This run uses the IHP SG13G2 PDK with a modified .lib file. The gates' delay, capacitance and power values were changed, so the results differ from those of the original IHP SG13G2. The other PDK files (.lef, .gds, wire RC) are unchanged.

<file path="config.mk">
export PLATFORM = ihp-sg13g2
export DESIGN_NAME = scroll_scan_feeder
export DESIGN_NICKNAME = d
export VERILOG_FILES = /design/src/rtl/scroll_scan_feeder.sv
export SDC_FILE = /design/constraint.sdc
export NUM_CORES = 1
export LEC_CHECK = 0
export BUFFER_PORTS_ARGS = -buffer_cell sg13g2_buf_2
export CORE_MARGIN = 17
export CORE_UTILIZATION = 35
export CTS_CLUSTER_DIAMETER = 50
export DETAILED_ROUTE_END_ITERATION = 12
export LIB_FILES = /design/modified/sg13g2_stdcell_typ_1p20V_25C.lib
export PLACE_DENSITY = 0.63
export SYNTH_ARGS = -nofsm -noshare
export SYNTH_HDL_FRONTEND = slang
export SYNTH_SLANG_ARGS = --single-unit
export TNS_END_PERCENT = 50
</file>
<file path="constraint.sdc">
create_clock -name clk -period 1.5 [get_ports clk]
set_clock_uncertainty 0.1 [all_clocks]
set_input_delay 0 -clock clk [delete_from_list [all_inputs] [get_ports clk]]
set_output_delay 0 -clock clk [all_outputs]
set_load 0.05 [all_outputs]
</file>
<file path="src/rtl/scroll_scan_feeder.sv">
// Scrolling message feeder for a time-multiplexed character display.
// A circular message buffer is shown through a DIGITS-wide window whose start
// index moves by button step or auto-scroll tick. The window start is latched
// once per scan frame so a scroll never tears a frame half-way through.
module scroll_scan_feeder #(
  parameter int DIGITS    = 4,
  parameter int DEPTH     = 8,
  parameter int CHAR_W    = 4,
  parameter int SLOT_LOG2 = 2,
  parameter int TICK_W    = 22
) (
  input  logic                     clk,
  input  logic                     reset,
  input  logic                     step_in,
  input  logic                     auto_en,
  input  logic                     dir,
  input  logic                     wr_en,
  input  logic [$clog2(DEPTH)-1:0] wr_addr,
  input  logic [CHAR_W-1:0]        wr_data,
  output logic [CHAR_W-1:0]        char_out,
  output logic [DIGITS-1:0]        an_n,
  output logic [$clog2(DEPTH)-1:0] scroll_pos
);

  localparam int AW = $clog2(DEPTH);
  localparam int KW = $clog2(DIGITS);
  localparam int CW = KW + SLOT_LOG2;
  // Load happens at the first phase of a slot; the anode is lit only in the
  // second-to-last phase so the char has settled and the slot edges stay dark.
  localparam logic [SLOT_LOG2-1:0] PH_LOAD = '0;
  localparam logic [SLOT_LOG2-1:0] PH_ON   = SLOT_LOG2'((1 << SLOT_LOG2) - 2);

  logic [CW-1:0]     r_scan;
  logic [AW-1:0]     r_frame;
  logic [AW-1:0]     r_pos;
  logic [CHAR_W-1:0] r_char;
  logic [DIGITS-1:0] r_an;
  logic [CHAR_W-1:0] r_mem [DEPTH];
  logic [TICK_W-1:0] r_div;
  // [0],[1]: two-flop synchroniser; [2]: previous synchronised level
  logic [2:0]        r_sync;

  logic [KW-1:0]        w_slot;
  logic [SLOT_LOG2-1:0] w_phase;
  logic [AW-1:0]        w_frame_eff;
  logic [AW-1:0]        w_rd_addr;
  logic [KW-1:0]        w_an_idx;
  logic                 w_step;
  logic                 w_tick;
  logic                 w_event;

  assign w_slot      = r_scan[CW-1:SLOT_LOG2];
  assign w_phase     = r_scan[SLOT_LOG2-1:0];
  // At scan 0 the frame register is being loaded this cycle, so bypass it
  assign w_frame_eff = (r_scan == '0) ? r_pos : r_frame;
  assign w_rd_addr   = w_frame_eff + AW'(w_slot);
  // Slot 0 drives the leftmost digit, i.e. the top anode bit
  assign w_an_idx    = KW'(DIGITS - 1) - w_slot;
  assign w_step      = r_sync[1] & ~r_sync[2];
  assign w_tick      = (&r_div) & auto_en;
  assign w_event     = w_step | w_tick;

  // Scan counter and once-per-frame latch of the window start
  always_ff @(posedge clk or posedge reset) begin
    if (reset) begin
      r_scan  <= '0;
      r_frame <= '0;
    end else begin
      r_scan <= r_scan + CW'(1);
      if (r_scan == '0) r_frame <= r_pos;
    end
  end

  // Registered char load and anode strobe for the slot being scanned
  always_ff @(posedge clk or posedge reset) begin
    if (reset) begin
      r_char <= '0;
      r_an   <= '1;
    end else begin
      if (w_phase == PH_LOAD) r_char <= r_mem[w_rd_addr];
      if (w_phase == PH_ON) r_an <= ~(DIGITS'(1) << w_an_idx);
      else                  r_an <= '1;
    end
  end

  // Message buffer; reset restores the index pattern 0,1,2,...
  always_ff @(posedge clk or posedge reset) begin
    if (reset) begin
      for (int i = 0; i < DEPTH; i++) r_mem[i] <= CHAR_W'(i);
    end else if (wr_en) begin
      r_mem[wr_addr] <= wr_data;
    end
  end

  // Button synchroniser and rising-edge history
  always_ff @(posedge clk or posedge reset) begin
    if (reset) r_sync <= '0;
    else       r_sync <= {r_sync[1:0], step_in};
  end

  // Auto-scroll divider, parked at zero whenever auto-scroll is off
  always_ff @(posedge clk or posedge reset) begin
    if (reset)        r_div <= '0;
    else if (!auto_en) r_div <= '0;
    else              r_div <= r_div + TICK_W'(1);
  end

  // Window start; step and tick in the same cycle merge into one move
  always_ff @(posedge clk or posedge reset) begin
    if (reset) begin
      r_pos <= '0;
    end else if (w_event) begin
      if (dir) r_pos <= r_pos - AW'(1);
      else     r_pos <= r_pos + AW'(1);
    end
  end

  assign char_out   = r_char;
  assign an_n       = r_an;
  assign scroll_pos = r_pos;

endmodule

</file>
<file path="ihp-sg13g2_excerpts/config.mk">
# Excerpt of ihp-sg13g2/config.mk
# A value set with ?= is a default, which the design's own settings replace.
export DONT_USE_CELLS += \
sg13g2_lgcp_1 \
sg13g2_sighold \
sg13g2_slgcp_1 \
sg13g2_dfrbp_2
export IO_PLACER_V ?= Metal2
export IO_PLACER_H ?= Metal3
export MIN_ROUTING_LAYER    ?= Metal2
export MAX_ROUTING_LAYER    ?= Metal5
</file>
<file path="ihp-sg13g2_excerpts/tech.lef">
# Excerpt of ihp-sg13g2/lef/sg13g2_tech.lef
LAYER Metal1
  TYPE ROUTING ;
  DIRECTION HORIZONTAL ;
  PITCH 0.42 ;
  WIDTH 0.16 ;
END Metal1
LAYER Metal2
  TYPE ROUTING ;
  DIRECTION VERTICAL ;
  PITCH 0.48 ;
  WIDTH 0.20 ;
END Metal2
LAYER Metal3
  TYPE ROUTING ;
  DIRECTION HORIZONTAL ;
  PITCH 0.42 ;
  WIDTH 0.20 ;
END Metal3
LAYER Metal4
  TYPE ROUTING ;
  DIRECTION VERTICAL ;
  PITCH 0.48 ;
  WIDTH 0.20 ;
END Metal4
LAYER Metal5
  TYPE ROUTING ;
  DIRECTION HORIZONTAL ;
  PITCH 0.42 ;
  WIDTH 0.20 ;
END Metal5
# Excerpt of ihp-sg13g2/lef/sg13g2_stdcell.lef
SITE CoreSite
  CLASS CORE ;
  SIZE 0.48 BY 3.78 ;
END CoreSite
</file>
<file path="ihp-sg13g2_excerpts/setRC.tcl">
# Excerpt of ihp-sg13g2/setRC.tcl
# Resistance in kohm and capacitance in pF, per um of wire. Final timing uses extracted values instead.
set_layer_rc -layer Metal2 -resistance 2.53519E-03 -capacitance 1.69121E-04
set_layer_rc -layer Metal3 -resistance 1.54329E-03 -capacitance 1.82832E-04
set_layer_rc -layer Metal4 -resistance 6.31424E-04 -capacitance 1.66454E-04
set_layer_rc -layer Metal5 -resistance 6.84051E-04 -capacitance 8.57431E-05
set_wire_rc -signal -resistance 2.07259E-03 -capacitance 1.73072E-04
set_wire_rc -clock -resistance 2.48603E-03 -capacitance 1.44812E-04
</file>
<file path="ihp-sg13g2_excerpts/modified/cells.lib">
/* modified .lib (not the original values) */
/* An excerpt, not the whole library; the values are the modified ones that the flow read. Cells:
   for some kinds of gate, the type with the most total area after synthesis (run 1). It also covers
   part of the worst setup path after layout (run 1). Delay tables are given for some arcs of that
   path, cut to the rows and columns near its slews and loads. Further tables are examples, with
   their first few index points only. Everything else is left out. */
/* /design/modified/sg13g2_stdcell_typ_1p20V_25C.lib (modified) */
library (sg13g2_stdcell_typ_1p20V_25C) {
  delay_model : table_lookup;
  capacitive_load_unit (1,pf);
  leakage_power_unit : "1pW";
  time_unit : "1ns";
  voltage_unit : "1V";
  nom_voltage : 1.2;
  power_lut_template (POWER_7x7ds1) {
    variable_1 : input_transition_time;
    variable_2 : total_output_net_capacitance;
  }
  lu_table_template (TIMING_DELAY_7x7ds1) {
    variable_1 : input_net_transition;
    variable_2 : total_output_net_capacitance;
  }
  power_lut_template (passive_POWER_7x1ds1) {
    variable_1 : input_transition_time;
  }
  cell (sg13g2_a21oi_1) {
    area : 9.072;
    cell_leakage_power : 75.5548;
    pin (Y) {
      direction : "output";
      function : "!((A1*A2)+B1)";
      timing () {
        related_pin : "A1";
        timing_sense : negative_unate;
        timing_type : combinational;
        cell_rise (TIMING_DELAY_7x7ds1) {
          index_1 ("0.0186, 0.0966, 0.174");
          index_2 ("0.001, 0.0234, 0.039");
          values ( \
            "0.0304916, 0.116157, 0.174678", \
            "0.0472211, 0.137255, 0.196052", \
            "0.0563788, 0.154994, 0.214539" \
          );
        }
      }
    }
    pin (A1) {
      direction : "input";
      capacitance : 0.00274267;
    }
    pin (A2) {
      direction : "input";
      capacitance : 0.00277504;
    }
    pin (B1) {
      direction : "input";
      capacitance : 0.00261924;
    }
  }
  cell (sg13g2_and2_1) {
    area : 9.072;
    cell_leakage_power : 143.114;
    pin (X) {
      direction : "output";
      function : "(A*B)";
      timing () {
        related_pin : "A";
        timing_sense : positive_unate;
        timing_type : combinational;
        cell_rise (TIMING_DELAY_7x7ds1) {
          index_1 ("0.0186, 0.0966, 0.174");
          index_2 ("0.001, 0.0234");
          values ( \
            "0.0397785, 0.0810492", \
            "0.0590923, 0.100947", \
            "0.0717666, 0.114117" \
          );
        }
      }
    }
    pin (A) {
      direction : "input";
      capacitance : 0.00246628;
    }
    pin (B) {
      direction : "input";
      capacitance : 0.00246004;
    }
  }
  cell (sg13g2_buf_16) {
    area : 45.36;
    cell_leakage_power : 1094.46;
    pin (X) {
      direction : "output";
      function : "A";
    }
    pin (A) {
      direction : "input";
      capacitance : 0.0122759;
    }
  }
  cell (sg13g2_buf_2) {
    area : 9.072;
    pin (X) {
      direction : "output";
      function : "A";
      timing () {
        related_pin : "A";
        timing_sense : positive_unate;
        timing_type : combinational;
        cell_rise (TIMING_DELAY_7x7ds1) {
          index_1 ("0.0186, 0.0966, 0.174");
          index_2 ("0.0468, 0.078");
          values ( \
            "0.123678, 0.166568", \
            "0.161429, 0.204271", \
            "0.18662, 0.229529" \
          );
        }
      }
    }
    pin (A) {
      direction : "input";
      capacitance : 0.00188587;
    }
  }
  cell (sg13g2_dfrbpq_1) {
    area : 48.9888;
    cell_leakage_power : 255.258;
    pin (Q) {
      direction : "output";
      function : "IQ";
      timing () {
        related_pin : "CLK";
        timing_sense : non_unate;
        timing_type : rising_edge;
        cell_fall (TIMING_DELAY_7x7ds1) {
          index_1 ("0.0186, 0.0966");
          index_2 ("0.001, 0.0234");
          values ( \
            "0.126514, 0.171477", \
            "0.157353, 0.202419" \
          );
        }
      }
    }
    pin (CLK) {
      direction : "input";
      capacitance : 0.00224344;
      internal_power () {
        rise_power (passive_POWER_7x1ds1) {
          index_1 ("0.0186, 0.0966, 0.174");
          values ( \
            "0.00938978, 0.00906142, 0.00908386" \
          );
        }
      }
    }
    pin (D) {
      direction : "input";
      capacitance : 0.00114989;
    }
    pin (RESET_B) {
      direction : "input";
      capacitance : 0.00412019;
    }
    ff (IQ,IQN) {
      clear : "RESET_B'";
      clocked_on : "CLK";
      next_state : "D";
    }
  }
  cell (sg13g2_inv_1) {
    area : 5.4432;
    cell_leakage_power : 33.3917;
    pin (Y) {
      direction : "output";
      function : "!(A)";
      timing () {
        related_pin : "A";
        timing_sense : negative_unate;
        timing_type : combinational;
        cell_rise (TIMING_DELAY_7x7ds1) {
          index_1 ("0.0186, 0.0966, 0.174");
          index_2 ("0.001, 0.0234");
          values ( \
            "0.01748, 0.0721624", \
            "0.0338584, 0.108272", \
            "0.0420404, 0.136876" \
          );
        }
      }
    }
    pin (A) {
      direction : "input";
      capacitance : 0.00200722;
    }
  }
  cell (sg13g2_mux2_1) {
    area : 18.144;
    cell_leakage_power : 133.023;
    pin (X) {
      direction : "output";
      function : "(!S*A0)+(S*A1)";
      timing () {
        related_pin : "A1";
        timing_sense : positive_unate;
        timing_type : combinational;
        cell_fall (TIMING_DELAY_7x7ds1) {
          index_1 ("0.0186, 0.0966, 0.174");
          index_2 ("0.001, 0.0234, 0.039");
          values ( \
            "0.0659556, 0.116802, 0.142314", \
            "0.087499, 0.139017, 0.164661", \
            "0.103835, 0.156798, 0.18263" \
          );
        }
      }
      internal_power () {
        related_pin : "S";
        rise_power (POWER_7x7ds1) {
          index_1 ("0.0186, 0.0966");
          index_2 ("0.001, 0.0234");
          values ( \
            "0.0110737, 0.011538", \
            "0.0109622, 0.011403" \
          );
        }
      }
    }
    pin (A0) {
      direction : "input";
      capacitance : 0.00275274;
    }
    pin (A1) {
      direction : "input";
      capacitance : 0.00285576;
    }
    pin (S) {
      direction : "input";
      capacitance : 0.00499981;
    }
  }
  cell (sg13g2_nand2_1) {
    area : 7.2576;
    cell_leakage_power : 61.7467;
    pin (Y) {
      direction : "output";
      function : "!(A*B)";
      timing () {
        related_pin : "A";
        timing_sense : negative_unate;
        timing_type : combinational;
        cell_rise (TIMING_DELAY_7x7ds1) {
          index_1 ("0.0186, 0.0966");
          index_2 ("0.001, 0.0234, 0.039");
          values ( \
            "0.0124949, 0.0477732, 0.0715528", \
            "0.0240381, 0.0712321, 0.0958601" \
          );
        }
      }
    }
    pin (A) {
      direction : "input";
      capacitance : 0.00216445;
    }
    pin (B) {
      direction : "input";
      capacitance : 0.00223359;
    }
  }
  cell (sg13g2_nor2_1) {
    area : 7.2576;
    cell_leakage_power : 80.4358;
    pin (Y) {
      direction : "output";
      function : "!(A+B)";
    }
    pin (A) {
      direction : "input";
      capacitance : 0.00212848;
    }
    pin (B) {
      direction : "input";
      capacitance : 0.00204334;
    }
  }
  cell (sg13g2_nor4_2) {
    area : 21.7728;
    pin (Y) {
      direction : "output";
      function : "!(A+B+C+D)";
      timing () {
        related_pin : "B";
        timing_sense : negative_unate;
        timing_type : combinational;
        cell_rise (TIMING_DELAY_7x7ds1) {
          index_1 ("0.0186, 0.0966");
          index_2 ("0.001, 0.0468");
          values ( \
            "0.102146, 0.365961", \
            "0.126501, 0.391592" \
          );
        }
      }
    }
    pin (A) {
      direction : "input";
      capacitance : 0.00403122;
    }
    pin (B) {
      direction : "input";
      capacitance : 0.00400201;
    }
    pin (C) {
      direction : "input";
      capacitance : 0.00397044;
    }
    pin (D) {
      direction : "input";
      capacitance : 0.00387378;
    }
  }
  cell (sg13g2_o21ai_1) {
    area : 9.072;
    cell_leakage_power : 88.648;
    pin (Y) {
      direction : "output";
      function : "!((A1+A2)*B1)";
      timing () {
        related_pin : "A1";
        timing_sense : negative_unate;
        timing_type : combinational;
        cell_rise (TIMING_DELAY_7x7ds1) {
          index_1 ("0.0186, 0.0966");
          index_2 ("0.001, 0.0234");
          values ( \
            "0.0528048, 0.176665", \
            "0.0753252, 0.202265" \
          );
        }
      }
    }
    pin (A1) {
      direction : "input";
      capacitance : 0.00276467;
    }
    pin (A2) {
      direction : "input";
      capacitance : 0.00273929;
    }
    pin (B1) {
      direction : "input";
      capacitance : 0.0026319;
    }
  }
  cell (sg13g2_or4_1) {
    area : 14.5152;
    cell_leakage_power : 103.01;
    pin (X) {
      direction : "output";
      function : "(A+B+C+D)";
      timing () {
        related_pin : "A";
        timing_sense : positive_unate;
        timing_type : combinational;
        cell_rise (TIMING_DELAY_7x7ds1) {
          index_1 ("0.0186, 0.0966, 0.174");
          index_2 ("0.001, 0.0234");
          values ( \
            "0.068901, 0.139935", \
            "0.112843, 0.18372", \
            "0.143207, 0.215344" \
          );
        }
      }
    }
    pin (A) {
      direction : "input";
      capacitance : 0.00232906;
    }
    pin (B) {
      direction : "input";
      capacitance : 0.00224744;
    }
    pin (C) {
      direction : "input";
      capacitance : 0.00221795;
    }
    pin (D) {
      direction : "input";
      capacitance : 0.00214406;
    }
  }
  cell (sg13g2_xnor2_1) {
    area : 14.5152;
    cell_leakage_power : 136.337;
    pin (Y) {
      direction : "output";
      function : "!(A^B)";
      timing () {
        related_pin : "A";
        timing_sense : non_unate;
        timing_type : combinational;
        cell_rise (TIMING_DELAY_7x7ds1) {
          index_1 ("0.0186, 0.0966");
          index_2 ("0.001, 0.0234");
          values ( \
            "0.056028, 0.192007", \
            "0.0843959, 0.22514" \
          );
        }
      }
      internal_power () {
        related_pin : "B";
        rise_power (POWER_7x7ds1) {
          index_1 ("0.0186, 0.0966, 0.174");
          index_2 ("0.001, 0.0234, 0.039");
          values ( \
            "0.0106592, 0.0106149, 0.0103731", \
            "0.0102074, 0.0104187, 0.0103673", \
            "0.0102149, 0.0104373, 0.0103637" \
          );
        }
      }
    }
    pin (A) {
      direction : "input";
      capacitance : 0.00505961;
    }
    pin (B) {
      direction : "input";
      capacitance : 0.00457948;
    }
  }
}
</file>
Results with the modified .lib:
======== Cells and area after synthesis (run 1), for the excerpt's cell types ========
cells by type
  cell              number  area (um2)
  dfrbpq_1          75      3674.2
  mux2_1            19      344.7
  xnor2_1           18      261.3
  and2_1            22      199.6
  nand2_1           25      181.4
  o21ai_1           19      172.4
  buf_16            3       136.1
  inv_1             21      114.3
  nor2_1            13      94.3
  a21oi_1           6       54.4
  nor4_2            1       21.8
  buf_2             2       18.1
  or4_1             1       14.5
  other types (19)  85      1170.3
  total             310     6457.4

======== Cell delays on the worst setup path of the routed design (run 1) ========
Extracted parasitics: loads include the wires, and delays are computed at the effective capacitance, not at the whole load.
start of the path
  kind .................................... register to register
  launch clock arrival .................... 0.2805 ns
arcs
  cell      timing arc  transitions  wire delay to the input (ns)  slew at the input (ns)  fanout  output load (pF)  arc delay (ns)
  dfrbpq_1  CLK->Q      rise->fall   0.0000                        0.0279                  5       0.0171            0.1624
  nor4_2    B->Y        fall->rise   0.0002                        0.0495                  3       0.0200            0.2212
  mux2_2    S->X        rise->fall   0.0002                        0.2098                  3       0.0165            0.1687
  xnor2_1   A->Y        fall->rise   0.0002                        0.0375                  1       0.0028            0.0741
  buf_2     A->X        rise->rise   0.0000                        0.0616                  6       0.0640            0.1674
  mux4_1    S0->X       rise->fall   0.0008                        0.1339                  1       0.0061            0.1802
  mux2_1    A1->X       fall->fall   0.0001                        0.0321                  1       0.0048            0.0782
  mux2_1    A1->X       fall->fall   0.0000                        0.0283                  1       0.0014            0.0696
end of the path
  arrival time ............................ 1.4040 ns
  data required time ...................... 1.5900 ns
  slack ................................... 0.1860 ns

Results with the modified .lib:
==> run summary, run 1 <==
Worst setup SP type: flip-flop
First-pass DRT Iterations: 4
Most frequent CP cell: mux2_1
Top_reg_cell synth: dfrbpq_1
P&R area growth vs syn: 13.1%
Slew margin rel.: 82.0%
Pwr per Cell Area: 716 nW/um^2
Fin. Hold Viols: 0
Clock latency on the worst-skew pair: 0.28 ns
Fin util: 40.8%
Mapped Avg Cell Area: 20.8 um^2
Initial Util: 36.1%
Gr ovfl total: 0
Post-DR wirelength/cell: 24.4 um
FMAX: 0.761 GHz
Syn_nets: 323
Tapcell count: 0
Status: finished with violations
Pre-CTS setup slack: 0.198 ns
Post-synthesis sequential area ratio: 56.9%
Final min period: 1.31 ns
CP Class: flip-flop to flip-flop
Die height: 170 um
Hold Crit Start: r_sync[0]
Commonest non-fill, non-tap cell in the layout: dfrbpq_1
Ports: 24
DRC Markers: 0
WP data arrival: 1.40 ns
DR iter-0 viols: 88
Commonest non-fill, non-tap cells in the layout: dfrbpq_1, inv_1, nand2_1, buf_2, buf_1
Design Area, Final: 7310 um^2
Ys Warns: 1
Crit path max-delay cell type: nor4_2
Antenna Cells: 0
Syn Inst Count: 310
CP Capture Type: flip-flop
Vias in the first global route: 2411
Mean number of vias per cell: 5.89
Post-route insts no fill: 381
Cell variety after synth: 32
Vias: 2244
Pins Over Slew Limit: 0
Worst hold path type: flip-flop to flip-flop
Flop2flop setup slack: 0.19 ns
Buffers and inverters on the worst path: 1
CP Max Fanout: 6
Maximum buffer depth of the clock tree: 2
Drt total wl: 9.29 mm
Flops & latches, synth: 75
Fin Setup TNS: 0 ns
Total power: 5.23 mW
Final period util: 87.6%
Unrepaired setup endpoints after global routing: no
Netlist Area Pre-Place: 6460 um^2
Setup violations, final: 0
GR Util All Layers: 4.76%
Fraction of layout cells with a size suffix above 1: 12.9%
CTS tree: built
DP Wirelength: 6.75 mm
Reg-to-reg startpoint: r_scan[1]
Antenna-violating nets left: 0
Cell types occupying the most area after synthesis: dfrbpq_1, mux2_1, mux4_1
Clock net sink count: 75
First-pass GRT wire length: 15.5 mm
Final worst slack: 0.186 ns
Die area: 28800 um^2
Pin count of the biggest net entering global routing: 17
Hold WS: 0.0555 ns
Peak supply drop: 8250 uV
Crit-path max cell delay: 0.22 ns
Synth top area share: 56.9%
Worst Hold End: r_sync[1]
Post-place instance area: 6590 um^2
Worst R2R Path Depth: 7
Worst-Margin Slew: 0.451 ns
GP Congestion: 0.481
Final nets: 391
H-tree Lvls: 4
Row count: 35
Root buffer cell: buf_4
Failing checks: fanout limit
Max_cap viols: 0
Clock buffer count from CTS: 17
LEAKAGE: 452 nW
Worst path cell trace: nor4_2 -> mux2_2 -> xnor2_1 -> buf_2 -> mux4_1 -> mux2_1 -> mux2_1
Hold Crit Depth: 0
Initial antenna violation count: 0
Reg clk slew, reported paths: 0.03 ns
Max-fanout violation count: 1
Worst flop-to-flop path endpoint: char_out[3]
Core area: 17900 um^2
PortBufs: 23
Delay-heaviest family, CP: multiplexers
CP Data Required Time: 1.59 ns
Area leader, netlist: dfrbpq_1
Dpl cells: 341
Die width: 170 um
==> cell usage after synthesis (2+ instances only) <==
master    number
a21oi_1        6
a221oi_1       2
and2_1        22
and3_1         4
buf_1         11
buf_16         3
buf_2          2
dfrbpq_1      75
inv_1         21
mux2_1        19
mux2_2         3
mux4_1         8
nand2_1       25
nand2b_1       4
nand3_1        9
nand3b_1       2
nand4_1        8
nor2_1        13
nor2b_1        7
nor3_1         7
o21ai_1       19
xnor2_1       18
xor2_1        13
==> layer usage <==
layer | wire length, um | GRT usage, % | vias to the layer above
Metal5 | 0 | 0 | -
Metal4 | 37 | 0 | 0
Metal3 | 4260 | 7.91 | 8
Metal2 | 4990 | 11.5 | 985
Metal1 | - | - | 1251
==> power by group <==
group | internal (mW) | switching (mW)
clock network | 0.928 | 0.428
logic | 0.645 | 0.456
registers | 2.64 | 0.135
==> flip-flops by register name (all words and copies together), names as in the netlist <==
signal and cells:
char_out 4, r_frame 3, r_scan 4, scroll_pos 3
r_mem 32, r_div 22, r_sync 3, an_n 4
==> cells by family (layout without fill, tap and decap cells) <==
| kind of cell | count (synthesis) | count (layout) | share of synthesized area, % |
|---|---|---|---|
| compound gates | 29 | 29 | 4.35 |
| xor+xnor | 31 | 31 | 6.97 |
| buf+inv | 38 | 109 | 5.76 |
| flops | 75 | 75 | 56.9 |
| mux | 30 | 30 | 11.0 |
| simple gates | 107 | 107 | 15.0 |
==> cell type report <==
cell class	count	area (um^2)
Fill cell	1088	10600
Sequential cell	75	3670
Clock inverter	5	27.2
Clock buffer	17	392
Inverter	21	114
Multi-Input combinational cell	197	2410
Timing Repair Buffer	66	688
==> worst max-delay path by stage <==
stage | startpoint | endpoint | slack (ns) | cells past startpoint
CTS | r_scan[1] | char_out[3] | 0.18 | 7
global route | r_scan[0] | char_out[2] | 0.08 | 8
global placement | r_scan[1] | char_out[3] | 0.22 | 7
floorplan | r_scan[0] | char_out[3] | 0.25 | 8
detailed placement | r_scan[1] | char_out[3] | 0.20 | 7
finish | r_scan[1] | char_out[3] | 0.19 | 7
==> repair_timing <==
| action | in CTS | in global routing |
|---|---|---|
| setup buffers | 0 | 0 |
| hold buffers | 18 | 0 |
| hold endpoints to repair | 47 | 0 |
| resized for setup | 0 | 0 |
No activity file was read; power rests on OpenSTA's default activity.
==> run 2: changes to the inputs <==
- SETUP_SLACK_MARGIN: default -> 0.2
Results with the modified .lib:
==> run 2 against run 1 <==
Effect of this change:
- the flow still finishes with violations (fanout limit)
- clock-buffer cell count did not move
- first-iteration DRC count fell by 20%
- sequential share of layout area fell by 0.15 points
- combinational power barely moved
- wire length rose by 0.99%
- critical path depth did not move
- critical path type unchanged
- largest cell class unchanged
==> run summary, run 2 (synthesis results as in run 1) <==
Commonest non-fill, non-tap cell in the layout: dfrbpq_1 (unchanged)
Clock power frac: 25.8% (was 25.9%)
CP Class: flip-flop to flip-flop (unchanged)
GP Congestion: 0.481 (unchanged)
Beginning of the critical path: r_scan[0] (was r_scan[1])
Crit path max-delay cell type: nor4_2 (unchanged)
Final period util: 81.7% (was 87.6%)
Worst Hold End: r_sync[1] (unchanged)
FMAX: 0.816 GHz (was 0.761 GHz)
Slew margin rel.: 79.7% (was 82.0%)
Register share of total power: 53.1% (about the same)
DP Wirelength: 6.75 mm (unchanged)
Flop2flop setup slack: 0.27 ns (was 0.19 ns)
WP data arrival: 1.31 ns (was 1.40 ns)
Root buffer cell: buf_4 (unchanged)
Fin Setup TNS: 0 ns (unchanged)
Max_cap viols: 0 (unchanged)
Mean number of vias per cell: 5.92 (was 5.89)
Vias in the first global route: 2409 (was 2411)
CP Max Fanout: 6 (unchanged)
LEAKAGE: 451 nW (was 452 nW)
Hold Crit Depth: 0 (unchanged)
# fillers: 1088 (unchanged)
Switch share: 19.4% (was 19.5%)
Most frequent CP cell: mux2_1 (unchanged)
DR iter-0 viols: 70 (was 88)
Status: finished with violations (unchanged)
Pwr per Cell Area: 715 nW/um^2 (was 716 nW/um^2)
Clock net sink count: 75 (unchanged)
Peak supply drop: 8240 uV (was 8250 uV)
CP Capture Type: flip-flop (unchanged)
Max-fanout violation count: 1 (unchanged)
Ports: 24 (unchanged)
Delay-heaviest family, CP: multiplexers (unchanged)
Die width: 170 um (unchanged)
CP Data Required Time: 1.59 ns (about the same)
Buffers and inverters on the worst path: 1 (unchanged)
Die height: 170 um (unchanged)
Worst flop-to-flop path endpoint: char_out[3] (unchanged)
PortBufs: 23 (unchanged)
Pins Over Slew Limit: 0 (unchanged)
Reg-to-reg startpoint: r_scan[0] (was r_scan[1])
Antenna-violating nets left: 0 (unchanged)
Design Area, Final: 7330 um^2 (was 7310 um^2)
Worst-Margin Slew: 0.509 ns (was 0.451 ns)
H-tree Lvls: 4 (unchanged)
Initial Util: 36.1% (unchanged)
Maximum buffer depth of the clock tree: 2 (unchanged)
Post-DR wirelength/cell: 24.6 um (was 24.4 um)
Antenna Cells: 0 (unchanged)
Reg clk slew, reported paths: 0.03 ns (about the same)
Fin. Hold Viols: 0 (unchanged)
Tapcell count: 0 (unchanged)
Routed wl Metal4: 141 um (was 37 um)
Post-place instance area: 6590 um^2 (unchanged)
Final nets: 392 (was 391)
P&R area growth vs syn: 13.5% (was 13.1%)
Wl on Metal2: 4.97 mm (was 4.99 mm)
Crit-path max cell delay: 0.17 ns (was 0.22 ns)
Initial antenna violation count: 0 (unchanged)
First-pass GRT wire length: 15.5 mm (about the same)
Unrepaired setup endpoints after global routing: yes (was no)
DRC Markers: 0 (unchanged)
Commonest non-fill, non-tap cells in the layout: dfrbpq_1, inv_1, nand2_1, buf_2, buf_1 (unchanged)
Setup violations, final: 0 (unchanged)
GR Util All Layers: 4.76% (about the same)
Multi-input logic area: 2430 um^2 (was 2410 um^2)
Worst setup SP type: flip-flop (unchanged)
Gr ovfl total: 0 (unchanged)
Reg with most FFs: r_mem (unchanged)
Worst R2R Path Depth: 7 (unchanged)
Clock latency on the worst-skew pair: 0.28 ns (about the same)
Fraction of layout cells with a size suffix above 1: 13.6% (was 12.9%)
Vias: 2262 (was 2244)
Core area: 17900 um^2 (unchanged)
First-pass DRT Iterations: 4 (unchanged)
Sw power: 1.02 mW (about the same)
Failing checks: fanout limit (unchanged)
Drt total wl: 9.38 mm (was 9.29 mm)
Die area: 28800 um^2 (unchanged)
Largest register FFs: 32 (unchanged)
Worst hold path type: flip-flop to flip-flop (unchanged)
Top Registers: r_mem (32), r_div (22) (unchanged)
Register area: 3670 um^2 (unchanged)
Worst path cell trace: nor4_2 -> mux2_2 -> xnor2_1 -> buf_4 -> mux4_1 -> mux2_1 -> mux2_1 (was nor4_2 -> mux2_2 -> xnor2_1 -> buf_2 -> mux4_1 -> mux2_1 -> mux2_1)
Pin count of the biggest net entering global routing: 17 (unchanged)
Clock buffer count from CTS: 17 (unchanged)
Hold Crit Start: r_sync[0] (unchanged)
Comb pwr share: 21.1% (was 21.0%)
Pint: 4.22 mW (was 4.21 mW)
CTS tree: built (unchanged)
Metal3 routed WL: 4.26 mm (about the same)
Final min period: 1.23 ns (was 1.31 ns)
Row count: 35 (unchanged)
==> run 2: cell type report <==
class | instances | area share, %
clock buffers | 17 | 5.35
inverters | 21 | 1.56
clock inverters | 5 | 0.371
repair buffers | 67 | 9.46
flip-flops and latches | 75 | 50.1
multi-input cells | 197 | 33.1
==> run 2: timing repair <==
action                     in CTS  in global routing
setup endpoints to repair       2                  7
pin swaps                       1                  1
hold endpoints to repair       47                  0
gates resized for setup         0                  4
setup buffers                   1                  1
hold buffers                   17                  0
==> run 2: metal layers <==
metal | part of all wire, % | global-route usage, % | vias up
Metal4 | 1.5 | 0 | 2
Metal2 | 53 | 11.5 | 987
Metal3 | 45 | 7.88 | 22
Metal5 | 0.096 | 0 | -
Metal1 | - | - | 1251
==> run 2: stage by stage <==
stage          total power [mW]  utilization [%]  cells  worst slack [ns]  hold slack (ns)
2_1_floorplan              3.64                -    310             0.252          -0.0736
3_3_place_gp               3.84             36.8    341             0.224          -0.0169
3_5_place_dp               3.86             36.8    341             0.198          -0.0174
4_1_cts                    5.28             40.7    381             0.194           0.0492
5_1_grt                    5.46             40.9    382             0.193           0.0333
6_report                   5.24             40.9    382             0.274           0.0555
==> run 2: worst max path at each step <==
stage	to	slack [ns]	depth (start not counted)
floorplan	char_out[3]	0.25	8
global placement	char_out[3]	0.22	7
detailed placement	char_out[3]	0.20	7
CTS	char_out[2]	0.19	8
finish	char_out[3]	0.27	7
global route	scroll_pos[0]	0.19	5
==> run 2: power by group through the flow <==
stage | clock network [mW] | registers [mW] | logic [mW]
floorplan | 0 | 2.90 | 0.738
global placement | 0 | 2.80 | 1.03
CTS | 1.38 | 2.78 | 1.11
global route | 1.46 | 2.82 | 1.19
finish | 1.35 | 2.78 | 1.11
detailed placement | 0 | 2.80 | 1.06
==> run 3: changes to the inputs <==
- clock period: 1.5 -> 1.2 ns (I/O delays scaled with it)
Results with the modified .lib:
==> run 3 against run 2 <==
Effect of this change:
- the flow finishes with violations (fanout limit, setup timing)
- via count rose by 5.1%
- cell area rose by 2.6%
- maximum frequency is 1.8% higher
- highest routed layer is now Metal4
==> run summary, run 3 (synthesis results as in run 1) <==
Post-DR wirelength/cell: 23.9 um (was 24.6 um)
Die width: 170 um (unchanged)
Die height: 170 um (unchanged)
DRC Markers: 0 (unchanged)
First-pass GRT wire length: 16.1 mm (was 15.5 mm)
Fraction of layout cells with a size suffix above 1: 18.6% (was 13.6%)
Top Layer Used: Metal4 (was Metal5)
Core area: 17900 um^2 (unchanged)
P&R area growth vs syn: 16.4% (was 13.5%)
Crit path max-delay cell type: nor4_2 (unchanged)
Crit-path max cell delay: 0.17 ns (about the same)
Initial antenna violation count: 0 (unchanged)
FMAX: 0.831 GHz (was 0.816 GHz)
Pin count of the biggest net entering global routing: 17 (unchanged)
Wl on Metal2: 5.02 mm (was 4.97 mm)
Maximum buffer depth of the clock tree: 2 (unchanged)
Antenna-violating nets left: 0 (unchanged)
Unrepaired setup endpoints after global routing: yes (unchanged)
Mean number of vias per cell: 5.89 (was 5.92)
H-tree Lvls: 4 (unchanged)
Vias in the first global route: 2589 (was 2409)
GR Util All Layers: 5.00% (was 4.76%)
Initial Util: 36.1% (unchanged)
CTS tree: built (unchanged)
Pins Over Slew Limit: 0 (unchanged)
Fin. Hold Viols: 0 (unchanged)
Reg clk slew, reported paths: 0.03 ns (about the same)
CP Max Fanout: 3 (was 6)
WP data arrival: 1.30 ns (was 1.31 ns)
Failing checks: fanout limit, setup timing (was fanout limit)
Ports: 24 (unchanged)
DR iter-0 viols: 91 (was 70)
Antenna Cells: 0 (unchanged)
Clock latency on the worst-skew pair: 0.29 ns (was 0.28 ns)
Reg with most FFs: r_mem (unchanged)
Max-fanout violation count: 1 (unchanged)
Slew margin rel.: 89.6% (was 79.7%)
Post-route insts no fill: 404 (was 382)
Final period util: 100% (was 81.7%)
LEAKAGE: 444 nW (was 451 nW)
Row count: 35 (unchanged)
Worst setup SP type: flip-flop (unchanged)
Setup violations, final: 1 (was 0)
Final worst slack: -0.00372 ns (was 0.274 ns)
Clock buffer count from CTS: 17 (unchanged)
Pre-CTS setup slack: 0.00768 ns (was 0.198 ns)
Commonest non-fill, non-tap cells in the layout: dfrbpq_1, buf_1, buf_2, inv_1, nand2_1 (was dfrbpq_1, inv_1, nand2_1, buf_2, buf_1)
Status: finished with violations (unchanged)
PortBufs: 23 (unchanged)
Vias: 2378 (was 2262)
Final nets: 414 (was 392)
Peak supply drop: 4810 uV (was 8240 uV)
Tapcell count: 0 (unchanged)
GP Congestion: 0.482 (was 0.481)
CP Class: flip-flop to flip-flop (unchanged)
First-pass DRT Iterations: 4 (unchanged)
CP Data Required Time: 1.30 ns (was 1.59 ns)
Worst path cell trace: nor4_2 -> mux2_2 -> xnor2_1 -> buf_4 -> mux4_1 -> mux2_1 -> mux2_1 (unchanged)
Metal3 routed WL: 4.56 mm (was 4.26 mm)
Worst hold path type: flip-flop to flip-flop (unchanged)
Final min period: 1.20 ns (was 1.23 ns)
Root buffer cell: buf_4 (unchanged)
Largest register FFs: 32 (unchanged)
Gr ovfl total: 0 (unchanged)
Pwr per Cell Area: 876 nW/um^2 (was 715 nW/um^2)
Routed wl Metal4: 65 um (was 141 um)
Top Registers: r_mem (32), r_div (22) (unchanged)
Clock net sink count: 75 (unchanged)
Dpl cells: 353 (was 341)
Fin util: 42.0% (was 40.9%)
Commonest non-fill, non-tap cell in the layout: dfrbpq_1 (unchanged)
DP Wirelength: 6.94 mm (was 6.75 mm)
Die area: 28800 um^2 (unchanged)
Most frequent CP cell: mux2_1 (unchanged)
Delay-heaviest family, CP: multiplexers (unchanged)
Drt total wl: 9.64 mm (was 9.38 mm)
Buffers and inverters on the worst path: 1 (unchanged)
Max_cap viols: 0 (unchanged)
Hold WS: 0.0562 ns (was 0.0555 ns)
CP Capture Type: flip-flop (unchanged)
Worst-Margin Slew: 0.260 ns (was 0.509 ns)
==> run 3: through the flow <==
stage          total power, mW  TNS (ns)  cell area, um^2
2_1_floorplan             4.54   -0.0459             6460
3_3_place_gp              4.83         0             6690
3_5_place_dp              4.85         0             6690
4_1_cts                   6.63   -0.0130             7440
5_1_grt                   6.87    -0.113             7520
6_report                  6.58  -0.00372             7520
==> run 3: area by class of cell <==
| class | count | area [um^2] |
|---|---|---|
| flip-flops and latches | 75 | 3680 |
| clock buffers | 17 | 392 |
| fillers | 1085 | 10400 |
| multi-input cells | 197 | 2460 |
| repair buffers | 89 | 840 |
| clock inverters | 5 | 27.2 |
| inverters | 21 | 116 |
==> run 3: final timing paths <==
check	from	endpoint	slack (ns)	depth (start not counted)
min in group asynchronous	reset	r_div[9]	0.19	3
max	r_scan[2]	char_out[3]	-0.004	7
max in group asynchronous	reset	r_mem[14]	0.38	5
min reg2reg	r_sync[0]	r_sync[1]	0.06	0
max reg2reg	r_scan[2]	char_out[3]	-0.004	7
min	r_sync[0]	r_sync[1]	0.06	0
==> run 3: report_power, final <==
group	internal, mW	switching (mW)
combinational	0.840	0.571
clock	1.16	0.547
sequential	3.30	0.158
total	5.30	1.28
==> run 3: repair_timing <==
item                                    CTS  global route
endpoints found under the setup margin   12            27
hold endpoints to repair                 55            19
setup buffers                             5             9
pin swaps                                14            22
hold buffers                             15             2
cloned                                    0             0
resized for setup                        13            11
==> run 3: routing by layer <==
| layer | global-route usage (%) | up-vias |
|---|---|---|
| Metal5 | 0 | - |
| Metal3 | 8.09 | 16 |
| Metal4 | 0 | 0 |
| Metal2 | 12.4 | 1064 |
| Metal1 | - | 1298 |
